Note: the PDK is modified. The flow below ran on ASAP7 with modified .lib files, in which the cells' delays, pin capacitances and power were randomly rescaled. The results are therefore not those of the original ASAP7. The other PDK files (.lef, .gds, wire RC) are unchanged.

## config.mk

```make
export PLATFORM = asap7
export DESIGN_NAME = time_set_controller_flat
export DESIGN_NICKNAME = d
export VERILOG_FILES = /design/src/rtl/time_set_pkg.sv /design/src/rtl/time_set_controller_if.sv /design/src/rtl/btn_edge.sv /design/src/rtl/time_set_controller.sv /design/src/flat_wrapper.sv
export SDC_FILE = /design/constraint.sdc
export NUM_CORES = 1
export LEC_CHECK = 0
export ABC_AREA = 1
export BC_NLDM_LIB_FILES = /design/modified/asap7sc7p5t_AO_RVT_FF_nldm_211120.lib /design/modified/asap7sc7p5t_INVBUF_RVT_FF_nldm_220122.lib /design/modified/asap7sc7p5t_OA_RVT_FF_nldm_211120.lib /design/modified/asap7sc7p5t_SIMPLE_RVT_FF_nldm_211120.lib /design/modified/asap7sc7p5t_SEQ_RVT_FF_nldm_220123.lib
export BUFFER_PORTS_ARGS = -buffer_cell BUFx3_ASAP7_75t_R
export CAP_MARGIN = 20
export CORE_ASPECT_RATIO = 1.4
export CORE_MARGIN = 2
export CORE_UTILIZATION = 40
export CORNER = BC
export DETAILED_ROUTE_END_ITERATION = 10
export GPL_TIMING_DRIVEN = 0
export PLACE_DENSITY = 0.58
export SYNTH_ARGS = -nofsm -noshare
export SYNTH_HDL_FRONTEND = slang
export SYNTH_SLANG_ARGS = --single-unit
```

## constraint.sdc

```tcl
# times in ps, capacitances in fF
create_clock -name clk -period 285 [get_ports clk]
set_clock_uncertainty 5 [all_clocks]
set_input_delay 85.5 -clock clk [delete_from_list [all_inputs] [get_ports clk]]
set_output_delay 85.5 -clock clk [all_outputs]
set_load 5 [all_outputs]
```

## src/rtl/time_set_pkg.sv

```systemverilog
// ============================================================================
// Module   : time_set_pkg
// Purpose  : Shared types and constants for the clock time-set controller.
// Revision : 1.0 - initial release
// ============================================================================
`default_nettype none

package time_set_pkg;

    typedef enum logic [1:0] {
        MODE_RUN     = 2'd0,
        MODE_SET_HR  = 2'd1,
        MODE_SET_MIN = 2'd2,
        MODE_SET_SEC = 2'd3
    } mode_e;

    // tick_2hz ticks a button must stay held before auto-repeat starts
    localparam int BLINK_HOLD_TICKS = 2;

    function automatic mode_e next_mode(input mode_e m);
        case (m)
            MODE_RUN:     return MODE_SET_HR;
            MODE_SET_HR:  return MODE_SET_MIN;
            MODE_SET_MIN: return MODE_SET_SEC;
            default:      return MODE_RUN;
        endcase
    endfunction

endpackage

`default_nettype wire

```

## src/rtl/time_set_controller_if.sv

```systemverilog
// ============================================================================
// Module   : time_set_controller_if
// Purpose  : Buttons/timebase in, step pulses and display blanking out.
// Revision : 1.0 - initial release
// ============================================================================
`default_nettype none

interface time_set_controller_if;
    logic       tick_1hz;
    logic       tick_2hz;
    logic       btn_mode;
    logic       btn_up;
    logic       btn_down;
    logic       sec_tc;
    logic       min_tc;
    logic       step_sec;
    logic       step_min;
    logic       step_hr;
    logic       dir_up;
    logic [1:0] mode;
    logic       blank_hr;
    logic       blank_min;
    logic       blank_sec;

    // master: the controller, which issues steps to the counter bank
    modport master (
        input  tick_1hz, tick_2hz, btn_mode, btn_up, btn_down, sec_tc, min_tc,
        output step_sec, step_min, step_hr, dir_up, mode,
        output blank_hr, blank_min, blank_sec
    );

    modport slave (
        output tick_1hz, tick_2hz, btn_mode, btn_up, btn_down, sec_tc, min_tc,
        input  step_sec, step_min, step_hr, dir_up, mode,
        input  blank_hr, blank_min, blank_sec
    );
endinterface

`default_nettype wire

```

## src/rtl/btn_edge.sv

```systemverilog
// ============================================================================
// Module   : btn_edge
// Purpose  : Sample + history register pair giving a one-cycle rising edge.
// Revision : 1.0 - initial release
// ============================================================================
`default_nettype none

module btn_edge (
    input  wire logic clk,
    input  wire logic reset,
    input  wire logic btn,
    output logic      level,
    output logic      rise
);
    logic r_sample;
    logic r_hist;

    always_ff @(posedge clk) begin
        if (reset) begin
            r_sample <= 1'b0;
            r_hist   <= 1'b0;
        end else begin
            r_sample <= btn;
            r_hist   <= r_sample;
        end
    end

    assign level = r_sample;
    assign rise  = r_sample & ~r_hist;
endmodule

`default_nettype wire

```

## src/rtl/time_set_controller.sv

```systemverilog
// ============================================================================
// Module   : time_set_controller
// Purpose  : Run/set mode sequencer for the BCD time counters. Optional
//            hold-to-repeat stepping is enabled by TIME_SET_AUTOREPEAT_EN.
// Revision : 1.0 - initial release
// ============================================================================
`default_nettype none

module time_set_controller #(
    parameter int TIMEOUT_S = 10
) (
    input wire logic               clk,
    input wire logic               reset,
    time_set_controller_if.master  bus
);
    import time_set_pkg::*;

    localparam int              c_tw     = (TIMEOUT_S > 0) ? $clog2(TIMEOUT_S + 1) : 1;
    localparam logic [c_tw-1:0] c_reload = c_tw'(TIMEOUT_S);

    logic w_mode_edge, w_up_edge, w_down_edge;
    logic w_mode_lvl, w_up_lvl, w_down_lvl;

    btn_edge u_mode (.clk(clk), .reset(reset), .btn(bus.btn_mode), .level(w_mode_lvl), .rise(w_mode_edge));
    btn_edge u_up   (.clk(clk), .reset(reset), .btn(bus.btn_up),   .level(w_up_lvl),   .rise(w_up_edge));
    btn_edge u_down (.clk(clk), .reset(reset), .btn(bus.btn_down), .level(w_down_lvl), .rise(w_down_edge));

    mode_e           r_state;
    logic            r_phase;
    logic [c_tw-1:0] r_tcount;
    logic            r_step_sec, r_step_min, r_step_hr, r_dir_up;
    logic            r_blank_hr, r_blank_min, r_blank_sec;

    logic  w_set, w_tmo, w_man_step, w_rep_step, w_rep_up, w_step_req, w_step_up;
    mode_e w_state_nxt;
    logic  w_phase_nxt;
    logic  w_unused_mode;

    assign w_unused_mode = w_mode_lvl;
    assign w_set      = (r_state != MODE_RUN);
    assign w_tmo      = w_set && (TIMEOUT_S != 0) && bus.tick_1hz && (r_tcount == c_tw'(1));
    // simultaneous up+down cancel; a mode edge swallows either
    assign w_man_step = w_set && (w_up_edge ^ w_down_edge) && !w_mode_edge;
    assign w_step_req = !w_tmo && !w_mode_edge && (w_man_step || w_rep_step);
    assign w_step_up  = w_man_step ? w_up_edge : w_rep_up;

    always_comb begin
        w_state_nxt = r_state;
        if (w_mode_edge) begin
            w_state_nxt = next_mode(r_state);
        end else if (w_tmo) begin
            w_state_nxt = MODE_RUN;
        end
        w_phase_nxt = r_phase;
        if (w_state_nxt != r_state) begin
            w_phase_nxt = 1'b0;
        end else if (bus.tick_2hz) begin
            w_phase_nxt = ~r_phase;
        end
    end

`ifdef TIME_SET_AUTOREPEAT_EN
    localparam int              c_hw   = $clog2(BLINK_HOLD_TICKS + 1);
    localparam logic [c_hw-1:0] c_hold = c_hw'(BLINK_HOLD_TICKS);

    logic            r_rep_arm;
    logic            r_rep_up;
    logic [c_hw-1:0] r_hold_cnt;
    logic            w_rep_held;

    // the repeating button must stay down alone; both held never repeats
    assign w_rep_held = r_rep_up ? (w_up_lvl & ~w_down_lvl) : (w_down_lvl & ~w_up_lvl);
    assign w_rep_step = r_rep_arm && w_rep_held && bus.tick_2hz && (r_hold_cnt == c_hold);
    assign w_rep_up   = r_rep_up;

    always_ff @(posedge clk) begin
        if (reset) begin
            r_rep_arm  <= 1'b0;
            r_rep_up   <= 1'b1;
            r_hold_cnt <= '0;
        end else if (w_step_req && w_man_step) begin
            r_rep_arm  <= 1'b1;
            r_rep_up   <= w_up_edge;
            r_hold_cnt <= '0;
        end else if ((w_state_nxt != r_state) || !w_rep_held) begin
            r_rep_arm  <= 1'b0;
            r_hold_cnt <= '0;
        end else if (r_rep_arm && bus.tick_2hz && (r_hold_cnt != c_hold)) begin
            r_hold_cnt <= r_hold_cnt + 1'b1;
        end
    end
`else
    logic w_unused_lvl;

    assign w_rep_step   = 1'b0;
    assign w_rep_up     = 1'b1;
    assign w_unused_lvl = &{1'b0, w_up_lvl, w_down_lvl};
`endif

    always_ff @(posedge clk) begin
        if (reset) begin
            r_state     <= MODE_RUN;
            r_phase     <= 1'b0;
            r_tcount    <= '0;
            r_step_sec  <= 1'b0;
            r_step_min  <= 1'b0;
            r_step_hr   <= 1'b0;
            r_dir_up    <= 1'b1;
            r_blank_hr  <= 1'b0;
            r_blank_min <= 1'b0;
            r_blank_sec <= 1'b0;
        end else begin
            r_state    <= w_state_nxt;
            r_phase    <= w_phase_nxt;
            r_step_sec <= 1'b0;
            r_step_min <= 1'b0;
            r_step_hr  <= 1'b0;

            if (r_state == MODE_RUN) begin
                if (bus.tick_1hz) begin
                    r_step_sec <= 1'b1;
                    r_step_min <= bus.sec_tc;
                    r_step_hr  <= bus.sec_tc & bus.min_tc;
                    r_dir_up   <= 1'b1;
                end
            end else if (w_step_req) begin
                case (r_state)
                    MODE_SET_HR:  r_step_hr  <= 1'b1;
                    MODE_SET_MIN: r_step_min <= 1'b1;
                    default:      r_step_sec <= 1'b1;
                endcase
                r_dir_up <= w_step_up;
            end

            if (w_mode_edge && (w_state_nxt != MODE_RUN)) begin
                r_tcount <= c_reload;
            end else if (w_state_nxt == MODE_RUN) begin
                r_tcount <= '0;
            end else if (w_step_req) begin
                r_tcount <= c_reload;
            end else if (bus.tick_1hz && (r_tcount != '0)) begin
                r_tcount <= r_tcount - 1'b1;
            end

            r_blank_hr  <= (w_state_nxt == MODE_SET_HR)  & w_phase_nxt;
            r_blank_min <= (w_state_nxt == MODE_SET_MIN) & w_phase_nxt;
            r_blank_sec <= (w_state_nxt == MODE_SET_SEC) & w_phase_nxt;
        end
    end

    assign bus.step_sec  = r_step_sec;
    assign bus.step_min  = r_step_min;
    assign bus.step_hr   = r_step_hr;
    assign bus.dir_up    = r_dir_up;
    assign bus.mode      = r_state;
    assign bus.blank_hr  = r_blank_hr;
    assign bus.blank_min = r_blank_min;
    assign bus.blank_sec = r_blank_sec;
endmodule

`default_nettype wire
```

## src/flat_wrapper.sv

```systemverilog
// flat-port wrapper written by rule: the top's interface ports become plain ports
module time_set_controller_flat import time_set_pkg::*;
#(
    parameter int TIMEOUT_S = 10
)
  (clk, reset, bus_tick_1hz, bus_tick_2hz, bus_btn_mode, bus_btn_up, bus_btn_down, bus_sec_tc, bus_min_tc, bus_step_sec, bus_step_min, bus_step_hr, bus_dir_up, bus_mode, bus_blank_hr, bus_blank_min, bus_blank_sec);
  time_set_controller_if bus_i ();
  input wire logic clk;
  input wire logic reset;
  input wire logic [$bits(bus_i.tick_1hz)-1:0] bus_tick_1hz;
  input wire logic [$bits(bus_i.tick_2hz)-1:0] bus_tick_2hz;
  input wire logic [$bits(bus_i.btn_mode)-1:0] bus_btn_mode;
  input wire logic [$bits(bus_i.btn_up)-1:0] bus_btn_up;
  input wire logic [$bits(bus_i.btn_down)-1:0] bus_btn_down;
  input wire logic [$bits(bus_i.sec_tc)-1:0] bus_sec_tc;
  input wire logic [$bits(bus_i.min_tc)-1:0] bus_min_tc;
  output wire logic [$bits(bus_i.step_sec)-1:0] bus_step_sec;
  output wire logic [$bits(bus_i.step_min)-1:0] bus_step_min;
  output wire logic [$bits(bus_i.step_hr)-1:0] bus_step_hr;
  output wire logic [$bits(bus_i.dir_up)-1:0] bus_dir_up;
  output wire logic [$bits(bus_i.mode)-1:0] bus_mode;
  output wire logic [$bits(bus_i.blank_hr)-1:0] bus_blank_hr;
  output wire logic [$bits(bus_i.blank_min)-1:0] bus_blank_min;
  output wire logic [$bits(bus_i.blank_sec)-1:0] bus_blank_sec;
  assign bus_i.tick_1hz = bus_tick_1hz;
  assign bus_i.tick_2hz = bus_tick_2hz;
  assign bus_i.btn_mode = bus_btn_mode;
  assign bus_i.btn_up = bus_btn_up;
  assign bus_i.btn_down = bus_btn_down;
  assign bus_i.sec_tc = bus_sec_tc;
  assign bus_i.min_tc = bus_min_tc;
  assign bus_step_sec = bus_i.step_sec;
  assign bus_step_min = bus_i.step_min;
  assign bus_step_hr = bus_i.step_hr;
  assign bus_dir_up = bus_i.dir_up;
  assign bus_mode = bus_i.mode;
  assign bus_blank_hr = bus_i.blank_hr;
  assign bus_blank_min = bus_i.blank_min;
  assign bus_blank_sec = bus_i.blank_sec;
  time_set_controller #(.TIMEOUT_S(TIMEOUT_S)) u_core (.clk(clk), .reset(reset), .bus(bus_i));
endmodule
```

## asap7_excerpts/config.mk

```make
# From asap7/config.mk (excerpt)
# A value set with ?= is a default, which the design's own settings replace.
export DONT_USE_CELLS          = *x1p*_ASAP7* *xp*_ASAP7*
export DONT_USE_CELLS          += SDF* ICG*
export IO_PLACER_H             ?= M4
export IO_PLACER_V             ?= M5
export PLACE_DENSITY ?= 0.60
export MIN_ROUTING_LAYER       ?= M2
export MIN_CLK_ROUTING_LAYER   ?= M4
export MAX_ROUTING_LAYER       ?= M7
```

## asap7_excerpts/tech.lef

```lef
# From asap7/lef/asap7_tech_1x_201209.lef (excerpt)
LAYER M1
  TYPE ROUTING ;
  DIRECTION VERTICAL ;
  PITCH 0.036 ;
  WIDTH 0.018 ;
END M1
LAYER M2
  TYPE ROUTING ;
  DIRECTION HORIZONTAL ;
  WIDTH 0.018 ;
  PITCH 0.045 0.036 ;
END M2
LAYER M3
  TYPE ROUTING ;
  DIRECTION VERTICAL ;
  PITCH 0.036 ;
  WIDTH 0.018 ;
END M3
LAYER M4
  TYPE ROUTING ;
  DIRECTION HORIZONTAL ;
  PITCH 0.048 ;
  WIDTH 0.024 ;
END M4
LAYER M5
  TYPE ROUTING ;
  DIRECTION VERTICAL ;
  PITCH 0.048 ;
  WIDTH 0.024 ;
END M5
LAYER M6
  TYPE ROUTING ;
  DIRECTION HORIZONTAL ;
  PITCH 0.064 ;
  WIDTH 0.032 ;
END M6
LAYER M7
  TYPE ROUTING ;
  DIRECTION VERTICAL ;
  PITCH 0.064 ;
  WIDTH 0.032 ;
  TYPE ROUTING ;
  DIRECTION VERTICAL ;
END M7
# From asap7/lef/asap7sc7p5t_28_R_1x_220121a.lef (excerpt)
SITE asap7sc7p5t
  CLASS CORE ;
  SIZE 0.054 BY 0.270 ;
END asap7sc7p5t
```

## asap7_excerpts/setRC.tcl

```tcl
# From asap7/setRC.tcl (excerpt)
# Resistance in kohm and capacitance in fF, per um of wire. Final timing uses extracted values instead.
set_layer_rc -layer M2 -resistance 4.62311E-02 -capacitance 1.84542E-01
set_layer_rc -layer M3 -resistance 3.63251E-02 -capacitance 1.53955E-01
set_layer_rc -layer M4 -resistance 2.03083E-02 -capacitance 1.89434E-01
set_layer_rc -layer M5 -resistance 1.93005E-02 -capacitance 1.71593E-01
set_layer_rc -layer M6 -resistance 1.18619E-02 -capacitance 1.76146E-01
set_layer_rc -layer M7 -resistance 1.25311E-02 -capacitance 1.47030E-01
set_wire_rc -signal -resistance 3.23151E-02 -capacitance 1.73323E-01
set_wire_rc -clock -resistance 5.13971E-02 -capacitance 1.44549E-01
```

## asap7_excerpts/modified/cells.lib

```liberty
/* modified .lib: these are not the original PDK's values */
/* An excerpt, not the whole library; the values are the modified ones that the flow read. Cells:
   for some kinds of gate, the type with the most total area after synthesis. It also covers part of
   the worst setup path after synthesis. Some of that path's arcs have their delay table, with only
   the index points near the path's slews and loads. The other tables are samples, cut to their
   first index points. All files have the units and conditions of the first. Other cells, attributes
   and tables are omitted. */
/* /design/modified/asap7sc7p5t_AO_RVT_FF_nldm_211120.lib (modified) */
library (asap7sc7p5t_AO_RVT_FF_nldm_211120) {
  delay_model : table_lookup;
  capacitive_load_unit (1,ff);
  leakage_power_unit : "1pW";
  time_unit : "1ps";
  voltage_unit : "1V";
  input_threshold_pct_fall : 50;
  input_threshold_pct_rise : 50;
  nom_voltage : 0.77;
  output_threshold_pct_fall : 50;
  output_threshold_pct_rise : 50;
  slew_lower_threshold_pct_fall : 10;
  slew_lower_threshold_pct_rise : 10;
  slew_upper_threshold_pct_fall : 90;
  slew_upper_threshold_pct_rise : 90;
  lu_table_template (delay_template_7x7_x1) {
    variable_1 : input_net_transition;
    variable_2 : total_output_net_capacitance;
  }
  cell (AOI21x1_ASAP7_75t_R) {
    area : 0.11664;
    leakage_power () {
      value : 183.399;
    }
    pin (Y) {
      direction : output;
      function : "(!A1 * !B) + (!A2 * !B)";
      timing () {
        related_pin : "A2";
        timing_sense : negative_unate;
        timing_type : combinational;
        cell_rise (delay_template_7x7_x1) {
          index_1 ("5, 10");
          index_2 ("0.72, 1.44, 2.88");
          values ( \
            "10.6063, 13.2131, 18.3947", \
            "12.2856, 14.9279, 20.1051" \
          );
        }
        cell_fall (delay_template_7x7_x1) {
          index_1 ("10, 20, 40, 80");
          index_2 ("2.88, 5.76, 11.52");
          values ( \
            "16.0339, 24.1198, 40.1913", \
            "18.6311, 26.9741, 43.0639", \
            "22.5019, 31.9512, 48.4826", \
            "27.9219, 39.212, 58.4888" \
          );
        }
      }
    }
    pin (A1) {
      direction : input;
      capacitance : 1.09102;
    }
    pin (A2) {
      direction : input;
      capacitance : 0.958998;
    }
    pin (B) {
      direction : input;
      capacitance : 1.09263;
    }
  }
}
/* /design/modified/asap7sc7p5t_INVBUF_RVT_FF_nldm_220122.lib (modified) */
library (asap7sc7p5t_INVBUF_RVT_FF_nldm_211120) {
  lu_table_template (delay_template_7x7_x1) {
    variable_1 : input_net_transition;
    variable_2 : total_output_net_capacitance;
  }
  cell (BUFx6f_ASAP7_75t_R) {
    area : 0.1458;
    leakage_power () {
      value : 493.158;
    }
    pin (Y) {
      direction : output;
      function : "A";
      timing () {
        related_pin : "A";
        timing_sense : positive_unate;
        timing_type : combinational;
        cell_fall (delay_template_7x7_x1) {
          index_1 ("5, 10, 20");
          index_2 ("2.88, 5.76, 11.52");
          values ( \
            "15.394, 17.5468, 21.1645", \
            "17.6419, 19.779, 23.4234", \
            "21.7016, 23.8718, 27.4494" \
          );
        }
      }
    }
    pin (A) {
      direction : input;
      capacitance : 0.946544;
    }
  }
  cell (INVx1_ASAP7_75t_R) {
    area : 0.04374;
    leakage_power () {
      value : 39.7918;
    }
    pin (Y) {
      direction : output;
      function : "!A";
    }
    pin (A) {
      direction : input;
      capacitance : 0.526461;
    }
  }
  cell (INVx2_ASAP7_75t_R) {
    area : 0.05832;
    pin (Y) {
      direction : output;
      function : "!A";
      timing () {
        related_pin : "A";
        timing_sense : negative_unate;
        timing_type : combinational;
        cell_fall (delay_template_7x7_x1) {
          index_1 ("20, 40, 80");
          index_2 ("1.44, 2.88");
          values ( \
            "7.66035, 10.7318", \
            "9.61349, 13.7643", \
            "11.8779, 17.3846" \
          );
        }
      }
    }
    pin (A) {
      direction : input;
      capacitance : 1.01675;
    }
  }
}
/* /design/modified/asap7sc7p5t_OA_RVT_FF_nldm_211120.lib (modified) */
library (asap7sc7p5t_OA_RVT_FF_nldm_211120) {
  lu_table_template (delay_template_7x7_x1) {
    variable_1 : input_net_transition;
    variable_2 : total_output_net_capacitance;
  }
  cell (OA21x2_ASAP7_75t_R) {
    area : 0.10206;
    leakage_power () {
      value : 204.82;
    }
    pin (Y) {
      direction : output;
      function : "(A1 * B) + (A2 * B)";
      timing () {
        related_pin : "A1";
        timing_sense : positive_unate;
        timing_type : combinational;
        cell_rise (delay_template_7x7_x1) {
          index_1 ("5, 10, 20");
          index_2 ("1.44, 2.88, 5.76");
          values ( \
            "23.828, 27.6833, 34.2871", \
            "26.0544, 29.9107, 36.5094", \
            "30.3232, 34.1397, 40.725" \
          );
        }
      }
    }
    pin (A1) {
      direction : input;
      capacitance : 0.494686;
    }
    pin (A2) {
      direction : input;
      capacitance : 0.518792;
    }
    pin (B) {
      direction : input;
      capacitance : 0.509057;
    }
  }
}
/* /design/modified/asap7sc7p5t_SIMPLE_RVT_FF_nldm_211120.lib (modified) */
library (asap7sc7p5t_SIMPLE_RVT_FF_nldm_250407) {
  lu_table_template (delay_template_7x7) {
    variable_1 : input_net_transition;
    variable_2 : total_output_net_capacitance;
  }
  power_lut_template (power_template_7x7) {
    variable_1 : input_transition_time;
    variable_2 : total_output_net_capacitance;
  }
  cell (AND2x4_ASAP7_75t_R) {
    area : 0.1458;
    pin (Y) {
      direction : output;
      function : "(A * B)";
      timing () {
        related_pin : "B";
        timing_sense : positive_unate;
        timing_type : combinational;
        cell_rise (delay_template_7x7) {
          index_1 ("5, 10, 20");
          index_2 ("2.88, 5.76");
          values ( \
            "13.2062, 15.5525", \
            "14.5759, 16.9185", \
            "16.9994, 19.3558" \
          );
        }
        cell_fall (delay_template_7x7) {
          index_1 ("5, 10");
          index_2 ("2.88, 5.76");
          values ( \
            "12.6051, 14.6928", \
            "14.1556, 16.2397" \
          );
        }
      }
    }
    pin (A) {
      direction : input;
      capacitance : 1.10572;
    }
    pin (B) {
      direction : input;
      capacitance : 1.06555;
    }
  }
  cell (AND3x1_ASAP7_75t_R) {
    area : 0.08748;
    cell_leakage_power : 71.5754;
    leakage_power () {
      value : 71.5754;
    }
    pin (Y) {
      direction : output;
      function : "(A * B * C)";
      internal_power () {
        related_pin : "C";
        rise_power (power_template_7x7) {
          index_1 ("5, 10, 20");
          index_2 ("0.72, 1.44");
          values ( \
            "0.387474, 0.397996", \
            "0.376048, 0.386457", \
            "0.365448, 0.372257" \
          );
        }
      }
    }
    pin (A) {
      direction : input;
      capacitance : 0.640256;
    }
    pin (B) {
      direction : input;
      capacitance : 0.600198;
    }
    pin (C) {
      direction : input;
      capacitance : 0.632509;
    }
  }
  cell (NAND2x2_ASAP7_75t_R) {
    area : 0.1458;
    cell_leakage_power : 163.573;
    leakage_power () {
      value : 163.573;
    }
    pin (Y) {
      direction : output;
      function : "(!A) + (!B)";
      timing () {
        related_pin : "A";
        timing_sense : negative_unate;
        timing_type : combinational;
        cell_rise (delay_template_7x7) {
          index_1 ("5, 10, 20");
          index_2 ("1.44, 2.88");
          values ( \
            "12.8627, 16.2322", \
            "15.6122, 19.0021", \
            "20.4161, 24.4737" \
          );
        }
      }
    }
    pin (A) {
      direction : input;
      capacitance : 2.09909;
    }
    pin (B) {
      direction : input;
      capacitance : 2.22176;
    }
  }
  cell (NOR2x1_ASAP7_75t_R) {
    area : 0.08748;
    cell_leakage_power : 98.6267;
    leakage_power () {
      value : 98.6267;
    }
    pin (Y) {
      direction : output;
      function : "(!A * !B)";
      timing () {
        related_pin : "A";
        timing_sense : negative_unate;
        timing_type : combinational;
        cell_rise (delay_template_7x7) {
          index_1 ("10, 20");
          index_2 ("0.72, 1.44");
          values ( \
            "10.6886, 13.2919", \
            "12.7854, 15.8892" \
          );
        }
      }
      internal_power () {
        related_pin : "B";
        rise_power (power_template_7x7) {
          index_1 ("5, 10");
          index_2 ("0.72, 1.44");
          values ( \
            "0.641055, 0.65587", \
            "0.624583, 0.636869" \
          );
        }
      }
    }
    pin (A) {
      direction : input;
      capacitance : 0.904235;
    }
    pin (B) {
      direction : input;
      capacitance : 0.916478;
    }
  }
  cell (OR2x2_ASAP7_75t_R) {
    area : 0.08748;
    cell_leakage_power : 133.499;
    leakage_power () {
      value : 133.499;
    }
    pin (Y) {
      direction : output;
      function : "(A) + (B)";
      timing () {
        related_pin : "A";
        timing_sense : positive_unate;
        timing_type : combinational;
        cell_rise (delay_template_7x7) {
          index_1 ("5, 10");
          index_2 ("1.44, 2.88");
          values ( \
            "14.5694, 16.9718", \
            "16.1613, 18.5575" \
          );
        }
      }
    }
    pin (A) {
      direction : input;
      capacitance : 0.442072;
    }
    pin (B) {
      direction : input;
      capacitance : 0.440472;
    }
  }
  cell (XNOR2x2_ASAP7_75t_R) {
    area : 0.16038;
    cell_leakage_power : 202.218;
    leakage_power () {
      value : 202.218;
    }
    pin (Y) {
      direction : output;
      function : "(A * B) + (!A * !B)";
      timing () {
        related_pin : "A";
        timing_sense : non_unate;
        timing_type : combinational;
        cell_rise (delay_template_7x7) {
          index_1 ("5, 10, 20");
          index_2 ("1.44, 2.88");
          values ( \
            "24.0529, 26.6831", \
            "25.3932, 28.0297", \
            "27.739, 30.372" \
          );
        }
      }
    }
    pin (A) {
      direction : input;
      capacitance : 0.952371;
    }
    pin (B) {
      direction : input;
      capacitance : 0.892619;
    }
  }
}
/* /design/modified/asap7sc7p5t_SEQ_RVT_FF_nldm_220123.lib (modified) */
library (asap7sc7p5t_SEQ_RVT_FF_nldm_220123) {
  lu_table_template (delay_template_7x7) {
    variable_1 : input_net_transition;
    variable_2 : total_output_net_capacitance;
  }
  power_lut_template (passive_power_template_7x1) {
    variable_1 : input_transition_time;
  }
  cell (DFFHQNx1_ASAP7_75t_R) {
    area : 0.2916;
    leakage_power () {
      value : 304.41;
    }
    pin (QN) {
      direction : output;
      function : "IQN";
      timing () {
        related_pin : "CLK";
        timing_sense : non_unate;
        timing_type : rising_edge;
        cell_rise (delay_template_7x7) {
          index_1 ("5, 10, 20");
          index_2 ("0.72, 1.44");
          values ( \
            "35.7802, 39.3114", \
            "37.4475, 40.9365", \
            "40.1652, 43.6985" \
          );
        }
      }
    }
    pin (CLK) {
      direction : input;
      capacitance : 0.344527;
      internal_power () {
        when : "(!D * !QN)";
        fall_power (passive_power_template_7x1) {
          index_1 ("5, 10, 20");
          values ( \
            "0.664244, 0.658882, 0.65411" \
          );
        }
      }
    }
    pin (D) {
      direction : input;
      capacitance : 0.410091;
    }
    ff (IQN,IQNN) {
      clocked_on : "CLK";
      next_state : "!D";
    }
  }
}
```

The following results are with the modified .lib, not the original.
The excerpt's cells in the synthesized netlist:

Cells by type
* DFFHQNx1: count 20, area 5.832 um2
* AND3x1: count 15, area 1.312 um2
* NOR2x1: count 11, area 0.962 um2
* AOI21x1: count 8, area 0.933 um2
* INVx1: count 18, area 0.787 um2
* AND2x4: count 4, area 0.583 um2
* XNOR2x2: count 3, area 0.481 um2
* BUFx6f: count 3, area 0.437 um2
* OA21x2: count 4, area 0.408 um2
* NAND2x2: count 2, area 0.292 um2
* INVx2: count 4, area 0.233 um2
* OR2x2: count 2, area 0.175 um2
* types not in the excerpt (11): count 25, area 2.435 um2
* total: count 119, area 14.872 um2

Slew, load and delay along the worst setup path after synthesis:

Ideal clock, no wire load.

* path type: input-to-reg
* arrival at the input port: 85.5 ps

Arcs
* BUFx6f: arc A -> Y, edge in and out fall -> fall, input slew 0.0 ps, fanout 7, output load 4.82 fF, cell delay 14.6 ps, output arrival 100.1 ps
* AND2x4: arc B -> Y, edge in and out fall -> fall, input slew 9.8 ps, fanout 1, output load 1.07 fF, cell delay 12.8 ps, output arrival 112.9 ps
* AND2x4: arc B -> Y, edge in and out fall -> fall, input slew 4.7 ps, fanout 2, output load 3.18 fF, cell delay 12.7 ps, output arrival 125.6 ps
* AOI21x1: arc A2 -> Y, edge in and out fall -> rise, input slew 7.0 ps, fanout 3, output load 2.56 fF, cell delay 17.9 ps, output arrival 143.5 ps
* AOI21x1: arc A2 -> Y, edge in and out rise -> fall, input slew 30.4 ps, fanout 4, output load 3.10 fF, cell delay 21.3 ps, output arrival 164.9 ps
* AOI21x1: arc A1 -> Y, edge in and out fall -> rise, input slew 33.4 ps, fanout 3, output load 2.29 fF, cell delay 23.1 ps, output arrival 188.0 ps
* INVx2: arc A -> Y, edge in and out rise -> fall, input slew 30.2 ps, fanout 2, output load 1.99 fF, cell delay 10.1 ps, output arrival 198.0 ps
* NOR2x1: arc A -> Y, edge in and out fall -> rise, input slew 12.3 ps, fanout 1, output load 1.06 fF, cell delay 12.5 ps, output arrival 210.5 ps
* AND2x4: arc B -> Y, edge in and out rise -> rise, input slew 13.8 ps, fanout 1, output load 0.41 fF, cell delay 13.5 ps, output arrival 224.0 ps

* arrival: 224.0 ps
* data required time: 264.3 ps
* setup slack: 40.3 ps

The following results are with the modified .lib, not the original.
==> reports/summary.md <==
The setup check on the worst reg-to-reg path leaves a slack of 65 ps. Hold repair after CTS inserted 0 buffers. At the end of the flow the core is filled with cells to 50.5%.

Summed over all nets, the switching power comes to 50.1 uW. The sequential fraction of design power was 50.7%; the aggregate global routing overflow was 0. The tools report the DRC marker count from the first detailed-route iteration as 9.

The number of port buffers is 15, and the clock-pin slew on the worst setup and hold paths is 29 ps. Of the available clock period, the critical path in the final layout requires 83.0%. The worst-case IR drop observed on VDD is 3.47 mV.

TritonCTS built the clock tree. In this run the count of I/O pins placed on the die edge is 18. The family with the most delay on the worst path is flip-flops. After detailed routing, the M3 layer carries 135 um of wire. The combined buffer and inverter count along the critical path was 2.

In the detailed route, the total length drawn on M4 is 13 um. The share of total power dissipated in the clock network is 25.2%. The maximum fanout count along the critical path came out at 6. For the pin with the worst max-slew slack, the measured transition is 43.9 ps. The signal on the critical path passes through INVx3, BUFx3. The number of cells traversed by the worst hold path is 1, and the fraction of layout instances using a drive strength above 1 is 40.6%. The first-pass GRT wire length was 428 um; the initial standard-cell utilization of the core was 41.7%.

For this run, the total global-route usage over all layers was measured as 3.20%. In this run the deepest clock path goes through 2 buffers. Internal power comes to 153 uW.

The tool flagged a number of max-cap violations equal to 0. Power density relative to cell area: 11300 nW/um^2. In this run the tightest slew margin relative to its limit is 86.3%. The tools report the startpoint of the worst-slack reg-to-reg timing path as u_core.u_mode.level. The worst setup path is captured at an output pin.

Measured along the y axis, the die boundary spans 11.2 um. Warning count from the yosys run: 1. 0 antenna diodes ended up in the layout. Dividing the detail-routed wire length by the instance count gives 1.27 um.

After floorplanning, the core was sized to cover 35.6 um^2. The floorplan step defined a die boundary enclosing 103 um^2. For this block, the routed nets add up to 241 um of wire. The number of cells on the worst reg-to-reg path was 9. On the worst path, the slowest cell contributes a delay of 58 ps. The detailed-route vias per instance was 4.87; the number of setup buffers added after CTS was 0. The total negative slack for setup checks was 0 ps. The tree is rooted in a BUFx2_ASAP7_75t_R. Setup violations remaining at the end of the flow were counted as 0. The routed layout has 926 vias. The number of clock sinks is 20.

The top cell types in the final layout, fill and taps aside, are 20 x DFFHQNx1_ASAP7_75t_R, 18 x INVx1_ASAP7_75t_R, 15 x AND3x1_ASAP7_75t_R, 15 x BUFx3_ASAP7_75t_R. The share of the Yosys chip area taken by registers is 39.2%. The net count after synthesis is 128.

The logs give 14.9 um^2 for the post-synth design cell area and 43 ps for the clock insertion delay at the later pin of the skew report. Gates resized during post-CTS repair numbered 0. Setup repair after global routing left no endpoint under its margin. Combinational logic is responsible for 24.2% of the overall power. The floorplan die width was 9.15 um. The detailed router used layers up to and including M5.

Relative to the synthesized area, the layout overhead comes to 21.0%. Final weighted congestion in routability-driven placement: 0.485. The flow ran to the end, and the final reports show no timing, DRC or antenna violations. The path type of the worst min-delay path was flip-flop to flip-flop. For this run, the post-layout net count is 148. On the critical path, the stage with the largest delay is an instance of DFFHQNx1_ASAP7_75t_R.

The worst hold path begins at u_core.u_down.level. Net switching fraction of the power: 24.7%. The number of synthesized register bits was 20. The logs give 944 for the via count of the first global-routing pass and 13 for the largest net degree at the start of global routing.

The maximum frequency from static timing analysis is 4230 MHz, and the mean cell area of the mapped netlist is 0.125 um^2. STA classifies the critical path startpoint as a flip-flop. The library cell used most frequently in the layout, excluding fill and tap cells, is DFFHQNx1_ASAP7_75t_R. Final number of max-transition violations: 0. The endpoint of the worst hold-timing path is u_core.u_down.r_hist. The run gives 195 ps as the required time of the critical path.

In the final routing, the length of wire on M2 measures 79 um. The setup path with the least slack is of type flip-flop to output pin. The endpoint identified for the worst register-to-register timing path is u_core.r_tcount[3]. Once detailed placement completed, the half-perimeter wirelength came to 205 um. The run gives 26 as the site row count. Number of hold violations in the final report: 0. At the worst endpoint, the arrival time is 146 ps. The number of H-tree branching levels is 1.

TritonCTS created 3 clock buffers. For the finished layout, the period the worst path requires is 237 ps. The count of TritonRoute iterations in the first routing pass is 2. The run gives 0 as the residual antenna-violating net count after detailed routing. The synthesized netlist contains 23 unique library cells. The number of remaining DRC errors is 0. The run gives 119 as the count of mapped cells out of synthesis. The analysis attributes to cell leakage a power of 0.0199 uW.
## metal layers
metal / up-vias / global-route usage, %
M7: - / 0
M5: 0 / 1.56
M4: 17 / 1.49
M2: 476 / 5.24
M3: 27 / 7.19
M1: 406 / -
M6: 0 / 0
## power by group through the flow
stage	Sequential, uW	Combinational, uW	Clock [uW]
after floorplan	106	38.8	0
after global placement	106	49.1	0
after detailed placement	107	49.4	0
after CTS	103	49.4	52.0
after global routing	103	51.3	56.2
final	103	49.0	51.0
## worst reg2reg max path, stage delays in order, from the launching register on
cell	delay (ps)
DFFHQNx1_ASAP7_75t_R	48
INVx2_ASAP7_75t_R	11
NAND2x2_ASAP7_75t_R	21
INVx2_ASAP7_75t_R	15
AOI21x1_ASAP7_75t_R	26
AOI21x1_ASAP7_75t_R	25
AOI21x1_ASAP7_75t_R	26
INVx2_ASAP7_75t_R	12
NOR2x1_ASAP7_75t_R	13
AND2x4_ASAP7_75t_R	14
## logic make-up after synthesis
| group | synth area share (%) |
|---|---|
| buffers and inverters | 11.7 |
| and+or+nand+nor | 33.7 |
| xor gates and xnor gates | 3.24 |
| DFF | 39.2 |
| AOI/OAI and AO/OA | 12.2 |
## how the worst max path moves through the flow
stage	slack, ps	to	depth (start not counted)	from
final	48	bus_mode[0]	2	u_core.bus.mode[0]
after global routing	41	bus_mode[0]	2	u_core.bus.mode[0]
after CTS	48	bus_mode[0]	2	u_core.bus.mode[0]
after detailed placement	28	u_core.r_tcount[3]	9	bus_tick_1hz
after global placement	28	u_core.r_tcount[3]	9	bus_tick_1hz
after floorplan	40	u_core.r_tcount[3]	9	bus_tick_1hz
## per-stage QoR
stage	power [uW]	worst slack (ps)	hold slack, ps	instance area, um^2	cells
2_1_floorplan	145	40.3	35.2	14.9	119
3_3_place_gp	155	28.5	36.4	17.7	186
3_5_place_dp	156	27.5	36.9	17.7	186
4_1_cts	204	47.6	38.5	18.0	190
5_1_grt	211	40.8	40.6	18.0	190
6_report	203	48.3	37.9	18.0	190
## Yosys cell counts
master / number / area share (%)
AND2x2_ASAP7_75t_R: 11 / 6.5
AND2x4_ASAP7_75t_R: 4 / 3.9
AND3x1_ASAP7_75t_R: 15 / 8.8
AND4x1_ASAP7_75t_R: 1 / 0.69
AND5x1_ASAP7_75t_R: 1 / 0.78
AO32x1_ASAP7_75t_R: 1 / 0.78
AOI21x1_ASAP7_75t_R: 8 / 6.3
BUFx4f_ASAP7_75t_R: 1 / 0.78
BUFx6f_ASAP7_75t_R: 3 / 2.9
DFFHQNx1_ASAP7_75t_R: 20 / 39
INVx1_ASAP7_75t_R: 18 / 5.3
INVx2_ASAP7_75t_R: 4 / 1.6
INVx3_ASAP7_75t_R: 1 / 0.49
INVx4_ASAP7_75t_R: 1 / 0.59
NAND2x1_ASAP7_75t_R: 3 / 1.8
NAND2x2_ASAP7_75t_R: 2 / 2.0
NOR2x1_ASAP7_75t_R: 11 / 6.5
NOR2x2_ASAP7_75t_R: 1 / 0.98
OA21x2_ASAP7_75t_R: 4 / 2.7
OAI21x1_ASAP7_75t_R: 3 / 2.4
OR2x2_ASAP7_75t_R: 2 / 1.2
OR4x1_ASAP7_75t_R: 1 / 0.69
XNOR2x2_ASAP7_75t_R: 3 / 3.2
## cell type report
class                      instances  area [um^2]
sequential                        20         5.83
timing repair buffer              15         1.31
tap                               52         1.52
inverter                          24         1.18
fill                             212         17.6
clock inverter                     1       0.0729
buffer                             4        0.554
multi-input combinational         71         7.30
clock buffer                       3        0.219
## sequential cells by signal (all words and copies together), names as in the netlist
name and cells:
u_core.u_down.level 1, u_core.u_down.r_hist 1, u_core.r_tcount 4, u_core.r_phase 1, u_core.u_up.level 1, u_core.u_mode.level 1
u_core.bus.mode 2, u_core.bus.blank_hr 1, u_core.u_mode.r_hist 1, u_core.bus.blank_min 1, u_core.bus.blank_sec 1, u_core.bus.step_min 1
u_core.bus.step_sec 1, u_core.bus.dir_up 1, u_core.u_up.r_hist 1, u_core.bus.step_hr 1
Note: power is estimated with default switching activity, not from simulation.
